==> src/rtl/multicycle_ctrl.sv <==
// Multicycle ARM control: Moore FSM, NZCV flag register, condition check, datapath selects/enables.
// Latency: LDR 5, STR 4, data-processing 4, branch 3, op=11 2 cycles; outputs combinational from state/flags/fields.
// No backpressure: advances every cycle; reset aborts the instruction and suppresses all write enables.
module multicycle_ctrl #(
    parameter logic [3:0] RESET_STATE = 4'd0
) (
    input  logic       clk,
    input  logic       reset,
    input  logic [3:0] cond,
    input  logic [1:0] op,
    input  logic [5:0] funct,
    input  logic [3:0] rd,
    input  logic [3:0] aluflags,
    output logic [1:0] aluctrl,
    output logic       pcwrite,
    output logic       irwrite,
    output logic       regwrite,
    output logic       memwrite,
    output logic       adrsrc,
    output logic       alusrca,
    output logic [1:0] alusrcb,
    output logic [1:0] resultsrc,
    output logic [3:0] state_o
);

    typedef enum logic [3:0] {
        FETCH    = 4'd0,
        DECODE   = 4'd1,
        MEMADR   = 4'd2,
        MEMREAD  = 4'd3,
        MEMWB    = 4'd4,
        MEMWRITE = 4'd5,
        EXECUTER = 4'd6,
        EXECUTEI = 4'd7,
        ALUWB    = 4'd8,
        BRANCH   = 4'd9
    } state_t;

    state_t     state, state_nxt;
    logic [3:0] flags;
    logic       flag_n, flag_z, flag_c, flag_v;
    logic       condex;
    logic [3:0] cmd;
    logic [1:0] alu_dec;
    logic       cmd_ok;
    logic       cmd_arith;
    logic       in_exec;
    logic       rd_is_pc;
    logic       pc_we, ir_we, reg_we, mem_we;

    assign {flag_n, flag_z, flag_c, flag_v} = flags;
    assign cmd       = funct[4:1];
    assign cmd_arith = (cmd == 4'b0100) || (cmd == 4'b0010);
    assign in_exec   = (state == EXECUTER) || (state == EXECUTEI);
    assign rd_is_pc  = (rd == 4'hF);
    assign state_o   = state;

    always_comb begin
        condex = 1'b0;
        case (cond)
            4'b0000: condex = flag_z;
            4'b0001: condex = ~flag_z;
            4'b0010: condex = flag_c;
            4'b0011: condex = ~flag_c;
            4'b0100: condex = flag_n;
            4'b0101: condex = ~flag_n;
            4'b0110: condex = flag_v;
            4'b0111: condex = ~flag_v;
            4'b1000: condex = flag_c & ~flag_z;
            4'b1001: condex = ~flag_c | flag_z;
            4'b1010: condex = (flag_n == flag_v);
            4'b1011: condex = (flag_n != flag_v);
            4'b1100: condex = ~flag_z & (flag_n == flag_v);
            4'b1101: condex = flag_z | (flag_n != flag_v);
            4'b1110: condex = 1'b1;
            default: condex = 1'b0;
        endcase
    end

    // Unsupported commands execute as ADD but never write back.
    always_comb begin
        alu_dec = 2'b00;
        cmd_ok  = 1'b1;
        case (cmd)
            4'b0100: alu_dec = 2'b00;
            4'b0010: alu_dec = 2'b01;
            4'b0000: alu_dec = 2'b10;
            4'b1100: alu_dec = 2'b11;
            default: cmd_ok  = 1'b0;
        endcase
    end

    always_ff @(posedge clk or posedge reset) begin
        if (reset) begin
            state <= state_t'(RESET_STATE);
            flags <= 4'b0000;
        end else begin
            state <= state_nxt;
            if (in_exec && funct[0] && condex) begin
                flags[3:2] <= aluflags[3:2];
                if (cmd_arith) flags[1:0] <= aluflags[1:0];
            end
        end
    end

    always_comb begin
        state_nxt = FETCH;
        case (state)
            FETCH:    state_nxt = DECODE;
            DECODE: begin
                case (op)
                    2'b01:   state_nxt = MEMADR;
                    2'b00:   state_nxt = funct[5] ? EXECUTEI : EXECUTER;
                    2'b10:   state_nxt = BRANCH;
                    default: state_nxt = FETCH;
                endcase
            end
            MEMADR:   state_nxt = funct[0] ? MEMREAD : MEMWRITE;
            MEMREAD:  state_nxt = MEMWB;
            EXECUTER: state_nxt = ALUWB;
            EXECUTEI: state_nxt = ALUWB;
            default:  state_nxt = FETCH;
        endcase
    end

    always_comb begin
        aluctrl   = 2'b00;
        adrsrc    = 1'b0;
        alusrca   = 1'b0;
        alusrcb   = 2'b00;
        resultsrc = 2'b00;
        pc_we     = 1'b0;
        ir_we     = 1'b0;
        reg_we    = 1'b0;
        mem_we    = 1'b0;
        case (state)
            FETCH: begin
                alusrca   = 1'b1;
                alusrcb   = 2'b10;
                resultsrc = 2'b10;
                ir_we     = 1'b1;
                pc_we     = 1'b1;
            end
            DECODE: begin
                alusrca   = 1'b1;
                alusrcb   = 2'b10;
                resultsrc = 2'b10;
            end
            MEMADR:   alusrcb = 2'b01;
            MEMREAD:  adrsrc  = 1'b1;
            MEMWB: begin
                resultsrc = 2'b01;
                reg_we    = condex;
                pc_we     = condex & rd_is_pc;
            end
            MEMWRITE: begin
                adrsrc = 1'b1;
                mem_we = condex;
            end
            EXECUTER: aluctrl = alu_dec;
            EXECUTEI: begin
                alusrcb = 2'b01;
                aluctrl = alu_dec;
            end
            ALUWB: begin
                reg_we = condex & cmd_ok;
                pc_we  = condex & cmd_ok & rd_is_pc;
            end
            BRANCH: begin
                alusrcb   = 2'b01;
                resultsrc = 2'b10;
                pc_we     = condex;
            end
            default: ;
        endcase
    end

    assign pcwrite  = pc_we  & ~reset;
    assign irwrite  = ir_we  & ~reset;
    assign regwrite = reg_we & ~reset;
    assign memwrite = mem_we & ~reset;

endmodule

==> config.mk <==
export PLATFORM = asap7
export DESIGN_NAME = multicycle_ctrl
export DESIGN_NICKNAME = d
export VERILOG_FILES = /design/src/rtl/multicycle_ctrl.sv
export SDC_FILE = /design/constraint.sdc
export NUM_CORES = 1
export LEC_CHECK = 0
export ABC_AREA = 1
export BUFFER_PORTS_ARGS = -buffer_cell BUFx2_ASAP7_75t_R
export CAP_MARGIN = 30
export CORE_MARGIN = 1.5
export CORE_UTILIZATION = 40
export CORNER = BC
export CTS_CLUSTER_DIAMETER = 20
export DETAILED_ROUTE_END_ITERATION = 10
export PLACE_DENSITY = 0.65
export SYNTH_ARGS = -nofsm -noshare
export SYNTH_HDL_FRONTEND = slang
export SYNTH_SLANG_ARGS = --single-unit
==> constraint.sdc <==
# times in ps, capacitances in fF
create_clock -name clk -period 580 [get_ports clk]
set_input_delay 116 -clock clk [delete_from_list [all_inputs] [get_ports clk]]
set_output_delay 116 -clock clk [all_outputs]
set_load 0.5 [all_outputs]
==> impl_metrics.toml, run 1 <==
[sta]
layout_min_cycle_time_ps = 378
timing.slew.headroom_pct = 77.9
grt_setup_unrepaired = "false"
slew_violations = 0
fin_worst_skew_ps = 0.816
clock.fmax_mhz = 2650
fin_tns_setup_ps = 0
fin_crit_sh_pct = 65.1
tightest_slew_ps = 70.7
finalSetupViolCount = 0
hold_viol_final = 0

[yosys]
syn_inst = 147
ys.flop_type = "DFFASRHQNx1"
yosys_warnings = 1
synth_top_area_share_pct = 18.9
async_reset_ff_share_pct = 100
synth_area_per_cell_um2 = 0.109
synthTopCellsByArea = "DFFASRHQNx1, OAI21x1, NAND2x1, AOI21x1, INVx1"
synth_top_area_cell = "DFFASRHQNx1"
ys_types = 29
yosysSeqAreaShare_pct = 18.9
syn_area_um2 = 16.0
ys_ff_latch = 8

[placement]
dp_hpwl_um = 312
finalWeightedCongestion = 0.485
io_buffers = 37

[cells_and_area]
area_delta_synth_final_pct = 27.3
layout_common_cells = "BUFx2, INVx1, NAND2x1"
nFillCells = 230
drive_gt1_share_pct = 35.4
final_core_util_pct = 52.0
final_common_cell = "BUFx2"
n_antenna_cell = 0
nets = 216

[critical_path]
critical_path_required_ps = 464
worstRegToRegCells = 8
cpMostUsedCell = "BUFx2"
endpoint_kind = "primary output"
worst-path-max-fanout = 5
r2r_slack_ps = 376
crit_path_cell_trace = "BUFx2, INVx4, NAND2x2, NOR2x1, INVx1, AOI21x1, NOR3x1, NAND2x1, AND4x1, BUFx2"
slowest_delay_ps = 22
cp_slowest_cell = "BUFx2"
crit_buf_inv = 4
cp.depth = 10
cp_top_family = "simple AND/OR/NAND/NOR gates"
critical_path_class = "in -> out"
critPathLaunchType = "input pin"
arrival_ps = 262

[global_routing]
grt_first_pass_wirelength_um = 561
overflow = 0
grt_pass1_vias = 1337
grt_usage_pct = 4.76
grt_max_degree = 14

[detailed_routing]
wl_per_cell_um = 1.41
drc_errors = 0
wl_m2_um = 126
drt.antenna.violating_nets = 0
drt-initial-drc-count = 25
wl_m3_um = 163
m4_length_um = 27
routed_wl_um = 336
routed_via_density = 5.58
firstDrtPassIters = 3
via_count = 1329

[floorplanning]
die_w_um = 9.33
ios = 38
row_count = 23
dieArea_um2 = 87.1
core-area_um2 = 39.2
initial_core_util_pct = 40.9
die_h_um = 9.33

[clocking]
cts_setup_buffers = 0
cts_made_buffers = 3
cts_root_buf = "BUFx2"
clkSinkCount = 8
cts_tree = "done"
clkLatencyLatePin_ps = 27
cts_resized = 0
path_clk_slew_ps = 11
cts_buffer_depth = 2
postCtsHoldBufs = 0
h-tree-depth = 1

[power]
ir_worst_vdd_mv = 1.62
p_switching_uw = 86.5
leakagePower_nw = 11.5
combPwrFrac_pct = 68.9
swShare_pct = 48.1
clkPwrFrac_pct = 7.6
powerDensity_mw_per_mm2 = 8800
p_int_uw = 93.2
seqPwrFrac_pct = 23.5

[hold_path]
whs_path_depth = 1
hold_path.class = "reg -> reg"

[job]
max-cap-violations = 0

[run_status]
run_status = "finished, final reports clean"
==> state kept, by name (all words and copies together) (netlist names) <==
signal and count:
flags 4, state_o 4
==> per-stage QoR <==
step	hold WS [ps]	instance area, um^2	std cells	setup WS (ps)	power (mW)
5_1_grt	50.1	20.4	238	195	0.188
6_report	48.1	20.4	238	202	0.180
3_3_place_gp	47.1	20.2	235	204	0.166
2_1_floorplan	45.5	16.3	154	238	0.137
4_1_cts	48.7	20.4	238	201	0.181
3_5_place_dp	48.5	20.2	235	201	0.167
==> worst register-to-register path: cells and delay by family (launching register included) <==
kind,cells,stage delay [ps]
flops,1,60
compound gates,3,51
xor+xnor,1,36
simple gates,3,34
buf+inv,1,10
==> cell usage after synthesis (all sizes together), types with 3 or more instances <==
cell,count
AO21,4
AOI21,10
AND3,10
OAI21,14
AO32,3
NOR2,16
OR3,3
OR4,3
NAND2,22
AND2,8
DFFASRHQN,8
NOR3,4
INV,32
==> path summary, 6_finish.rpt <==
path,start,end
min in group asynchronous,reset,flags[0]
hold / removal,flags[3],flags[3]
max in group asynchronous,reset,state_o[1]
hold reg to reg,flags[3],flags[3]
setup reg to reg,flags[0],flags[0]
setup / recovery,cond[1],regwrite
==> final cells by class <==
class,count,area (um^2),area share [%]
inverter,32,1.56,7.64
tie,8,0.350,1.71
timing repair buffer,37,2.70,13.2
sequential,8,3.03,14.9
multi-input combinational,104,11.2,54.9
clock buffer,3,0.219,1.07
tap,46,1.34,6.57
==> power groups by stage <==
| stage | clock [mW] | sequential (mW) | combinational [mW] |
|---|---|---|---|
| final | 0.0136 | 0.0423 | 0.124 |
| after global routing | 0.0143 | 0.0432 | 0.130 |
| after CTS | 0.0138 | 0.0423 | 0.125 |
| after detailed placement | 0 | 0.0428 | 0.125 |
| after global placement | 0 | 0.0427 | 0.124 |
| after floorplan | 0 | 0.0411 | 0.0955 |
==> cells by family after synthesis <==
kind of cell           synth area share, %
AND/OR/NAND/NOR                       45.1
AO/OA/AOI/OAI                         22.7
buffers and inverters                 10.9
other                                0.273
flip-flops                            18.9
XOR/XNOR                              2.09
==> per-layer routing <==
layer / GRT usage, % / part of all wire, % / vias to the layer above
M1: - / - / 553
M2: 9.95 / 38 / 674
M3: 9.75 / 49 / 76
M4: 1.58 / 8.0 / 26
M5: 1.79 / 5.4 / 0
M6: 0 / 0 / 0
M7: 0 / 0 / -
No activity file was read; power rests on OpenSTA's default activity.
==> inputs of run 2 (changes only) <==
- ABC_AREA: 1 -> 0
- PLACE_DENSITY: 0.65 -> 0.7
- clock period: 580 -> 340 ps (I/O delays scaled with it)
==> run 2 against run 1 <==
Combinational power increased by 37%. Global-route usage increased by 0.052 points. Count of clock-buffer cells in the layout unchanged. Largest cell class unchanged.
==> impl_metrics.toml, run 2 <==
[yosys]
synth_area_per_cell_um2 = 0.120
yosysSeqAreaShare_pct = 24.0
synth_top_area_cell = "DFFASRHQNx1"
ys.flop_type = "DFFASRHQNx1"
syn_area_um2 = 12.6
synth_top_area_share_pct = 24.0
ys_ff_latch = 8
async_reset_ff_share_pct = 100
syn_inst = 105
yosys-top-cells-count = "INVx1, AO21x1, AND3x1, DFFASRHQNx1"
ys_types = 31
synthTopCellsByArea = "DFFASRHQNx1, AO21x1, AND3x1, OA211x2, OA21x2"
post-synth-top-count-cell = "INVx1"
yosys_warnings = 1

[clocking]
h-tree-depth = 1
clkSinkCount = 8
path_clk_slew_ps = 11
cts_root_buf = "BUFx2"
cts_tree = "done"
cts_buffer_depth = 2
postCtsHoldBufs = 0
cts_resized = 0
clkLatencyLatePin_ps = 27
cts_setup_buffers = 0
cts_made_buffers = 3

[placement]
finalWeightedCongestion = 0.505
place_inst = 184
io_buffers = 37
preCtsSetupSlack_ps = 63.4
dp_hpwl_um = 248

[sta]
clock.fmax_mhz = 3440
setup_slack_ps = 49.6
layout_min_cycle_time_ps = 290
timing.slew.headroom_pct = 74.1
hold_viol_final = 0
finalSetupViolCount = 0
fin_tns_setup_ps = 0
fin_crit_sh_pct = 85.4
tightest_slew_ps = 83.0
slew_violations = 0
grt_setup_unrepaired = "false"
fin_worst_skew_ps = 1.19
hold_slack_ps = 55.0

[critical_path]
r2r_slack_ps = 123
slowest_delay_ps = 51
critPathLaunchType = "flop"
endpoint_kind = "primary output"
reg2reg_from = "state_o[1]"
arrival_ps = 222
worst-path-max-fanout = 8
critical_path_class = "reg -> out"
worstSetupEndpoint = "regwrite"
crit_path_cell_trace = "XNOR2x1, AND4x1, OA211x2, OAI21x1, NAND2x2, NOR3x1, BUFx2"
worstRegToRegCells = 6
startpoint = "flags[0]"
r2r_end = "flags[1]"
cp_slowest_cell = "DFFASRHQNx1"
critical_path_required_ps = 272

[detailed_routing]
drc_errors = 0
routed_via_density = 6.09
via_count = 1138
wl_per_cell_um = 1.56
routed_wl_um = 292
drt.antenna.violating_nets = 0
drt-initial-drc-count = 17
wl_m3_um = 143
m4_length_um = 35
wl_m2_um = 90
firstDrtPassIters = 2

[power]
leakagePower_nw = 9.00
powerDensity_mw_per_mm2 = 16600
ir_worst_vdd_mv = 8.15

[cells_and_area]
drive_gt1_share_pct = 46.9
n_antenna_cell = 0
area_delta_synth_final_pct = 31.3
nets = 171
final_common_cell = "BUFx2"
final_core_util_pct = 55.2
layout_common_cells = "BUFx2, INVx1, AO21x1"
instances_no_fill = 187

[floorplanning]
initial_core_util_pct = 42.0
dieArea_um2 = 74.3
die_h_um = 8.62
row_count = 20
die_w_um = 8.62
ios = 38
core-area_um2 = 30.0

[global_routing]
overflow = 0
grt_max_degree = 13
grt_usage_pct = 4.81
grt_first_pass_wirelength_um = 488
grt_pass1_vias = 1096

[hold_path]
hold_path.class = "in -> reg"

[run_status]
run_status = "finished, final reports clean"

[job]
max-cap-violations = 0
## run 2: worst min-delay path by stage
stage | start | endpoint | cells after the start
floorplan | state_o[2] | state_o[1] | 2
global placement | state_o[0] | state_o[2] | 2
detailed placement | state_o[0] | state_o[2] | 2
CTS | aluflags[1] | flags[1] | 2
global route | aluflags[0] | flags[0] | 2
finish | aluflags[1] | flags[1] | 2
## run 2: worst max-delay path: cells and delay by family (launching register included)
| family | cells | cell delay (ps) |
|---|---|---|
| DFF | 1 | 51 |
| xor gates and xnor gates | 1 | 24 |
| and+or+nand+nor | 3 | 61 |
| buffers and inverters | 1 | 15 |
| AOI/OAI and AO/OA | 2 | 43 |
## run 2: power breakdown
| part | internal (mW) | switching, mW |
|---|---|---|
| logic | 0.0996 | 0.0703 |
| registers | 0.0507 | 0.0323 |
| clock network | 0.0118 | 0.0110 |
| total | 0.162 | 0.114 |
## run 2: kinds of logic (layout without fill, tap and decap cells)
group | Yosys count | after routing | share of synthesized area, %
and+or+nand+nor | 38 | 38 | 32.3
xor gates and xnor gates | 4 | 4 | 5.20
AOI/OAI and AO/OA | 31 | 31 | 27.5
buffers and inverters | 23 | 58 | 10.6
DFF | 8 | 8 | 24.0
other | 1 | 8 | 0.346
## run 2: layer usage
metal | share of wire, % | GRT usage, %
M7 | 0 | 0
M6 | 0 | 0
M5 | 7.5 | 2.56
M4 | 12 | 2.31
M3 | 49 | 9.76
M2 | 31 | 8.92
## run 2: area by class of cell
type | count | area, um^2
tie cells | 8 | 0.350
inverters | 18 | 0.904
clock buffers | 3 | 0.219
well taps | 40 | 1.17
repair buffers | 37 | 2.70
fillers | 184 | 13.5
flip-flops and latches | 8 | 3.03
multi-input cells | 73 | 8.21
## run 2: metrics by stage
step                      instance area, um^2  power [mW]
after floorplan                          12.9       0.212
after global placement                   16.4       0.253
after detailed placement                 16.4       0.254
after CTS                                16.6       0.277
after global routing                     16.6       0.288
final                                    16.6       0.276
==> inputs of run 3 (changes only) <==
- BUFFER_PORTS_ARGS: -buffer_cell BUFx2_ASAP7_75t_R -> -buffer_cell BUFx4_ASAP7_75t_R
- RECOVER_POWER: unset -> 25
==> run 3 against run 2 <==
Non-clock buffer count grew 1. Design area grew 7.0%. Routed wire length grew 2.7%. Clock power is essentially flat. Critical path depth is the same. Sequential power shrank 6.0%. Register-to-register slack gained 4 ps. Total power grew 8.9%. Global-route usage grew 0.14 points. Hold slack gained 4.6 ps. Worst setup slack lost 3.9 ps. Critical endpoint unchanged.
==> impl_metrics.toml, run 3 (same netlist as run 2, synthesis figures left out) <==
[run_status]
run_status = "finished, final reports clean"

[power]
ir_worst_vdd_mv = 8.24
total_power_uw = 300
combPwrFrac_pct = 66.5
seqPwrFrac_pct = 26.0
clkPwrFrac_pct = 7.5
leakagePower_nw = 10.4
p_int_uw = 186
p_switching_uw = 114
swShare_pct = 38.0
powerDensity_mw_per_mm2 = 16900

[clocking]
cts_made_buffers = 3
cts_tree = "done"
cts_resized = 0
h-tree-depth = 1
postCtsHoldBufs = 0
cts_buffer_depth = 2
clkLatencyLatePin_ps = 27
cts_root_buf = "BUFx2"
cts_setup_buffers = 0
clkSinkCount = 8
path_clk_slew_ps = 11

[global_routing]
grt_usage_pct = 4.95
grt_max_degree = 13
overflow = 0
grt_pass1_vias = 1126
grt_first_pass_wirelength_um = 501

[sta]
fin_crit_sh_pct = 86.6
layout_min_cycle_time_ps = 294
grt_setup_unrepaired = "false"
setup_slack_ps = 45.7
finalSetupViolCount = 0
hold_viol_final = 0
clock.fmax_mhz = 3400
slew_violations = 0
fin_worst_skew_ps = 0.853
fin_tns_setup_ps = 0
timing.slew.headroom_pct = 74.9
tightest_slew_ps = 80.4

[detailed_routing]
firstDrtPassIters = 2
routed_wl_um = 300
drt.antenna.violating_nets = 0
wl_per_cell_um = 1.60
routed_via_density = 5.87
wl_m2_um = 96
m4_length_um = 27
wl_m3_um = 153
via_count = 1104
drt-initial-drc-count = 9
drc_errors = 0

[critical_path]
slowest_delay_ps = 51
crit_buf_inv = 1
endpoint_kind = "primary output"
arrival_ps = 226
critical_path_class = "reg -> out"
cp_slowest_cell = "DFFASRHQNx1"
critical_path_required_ps = 272
cp_top_family = "simple AND/OR/NAND/NOR gates"
critPathLaunchType = "flop"
worst-path-max-fanout = 8
crit_path_cell_trace = "XNOR2x1, AND4x1, OA211x2, OAI21x1, NAND2x2, NOR3x1, BUFx4"

[cells_and_area]
n_antenna_cell = 0
nets = 172
final_common_cell = "BUFx4"
stdcell_area_um2 = 17.7
area_delta_synth_final_pct = 40.5
drive_gt1_share_pct = 47.3
instances_no_fill = 188
layout_common_cells = "BUFx4, INVx1, AO21x1"

[placement]
finalWeightedCongestion = 0.498
io_buffers = 37
preCtsSetupSlack_ps = 59.1
placed_area_um2 = 17.5
dp_hpwl_um = 264
place_inst = 185

[floorplanning]
row_count = 20
core-area_um2 = 30.0
dieArea_um2 = 74.3
die_w_um = 8.62
ios = 38
die_h_um = 8.62
initial_core_util_pct = 42.0

[job]
max-cap-violations = 0

[hold_path]
hold_path.class = "reg -> reg"
## run 3: power groups by stage
stage	logic, mW	registers [mW]	clock network [mW]
floorplan	0.150	0.0612	0
global placement	0.200	0.0788	0
detailed placement	0.201	0.0789	0
CTS	0.202	0.0782	0.0229
global route	0.209	0.0798	0.0239
finish	0.200	0.0781	0.0227
## run 3: cell type report
cell class,instances,area (um^2)
Multi-Input combinational cell,73,8.21
Fill cell,180,12.3
Tap cell,40,1.17
Tie cell,8,0.350
Clock buffer,3,0.219
Timing Repair Buffer,38,3.86
Inverter,18,0.904
Sequential cell,8,3.03
## run 3: metal layers
layer  vias to the layer above  global-route usage (%)  share of wire, %
M4                          21                    2.36               9.0
M2                         568                    8.58                32
M7                           -                       0                 0
M5                           2                    2.45               7.3
M6                           2                       0                 0
M1                         447                       -                 -
M3                          64                    10.7                51
## run 3: worst paths after layout
check	slack (ps)	startpoint	end	depth (start not counted)
setup / recovery	46	flags[0]	regwrite	7
hold / removal	60	state_o[3]	state_o[1]	2
setup reg to reg	127	state_o[1]	flags[1]	6
hold reg to reg	60	state_o[3]	state_o[1]	2
max in group asynchronous	262	reset	state_o[0]	2
min in group asynchronous	63	reset	flags[2]	2
## run 3: worst min-delay path: stages, from the launching register on
cell and delay [ps]:
DFFASRHQNx1 37, BUFx3 20, AND3x1 14
## run 3: through the flow
step,util (%),hold slack [ps]
4_1_cts,59.1,59.6
2_1_floorplan,-,56.7
3_3_place_gp,58.3,59.1
3_5_place_dp,58.3,59.3
6_report,59.1,59.5
5_1_grt,59.1,59.6
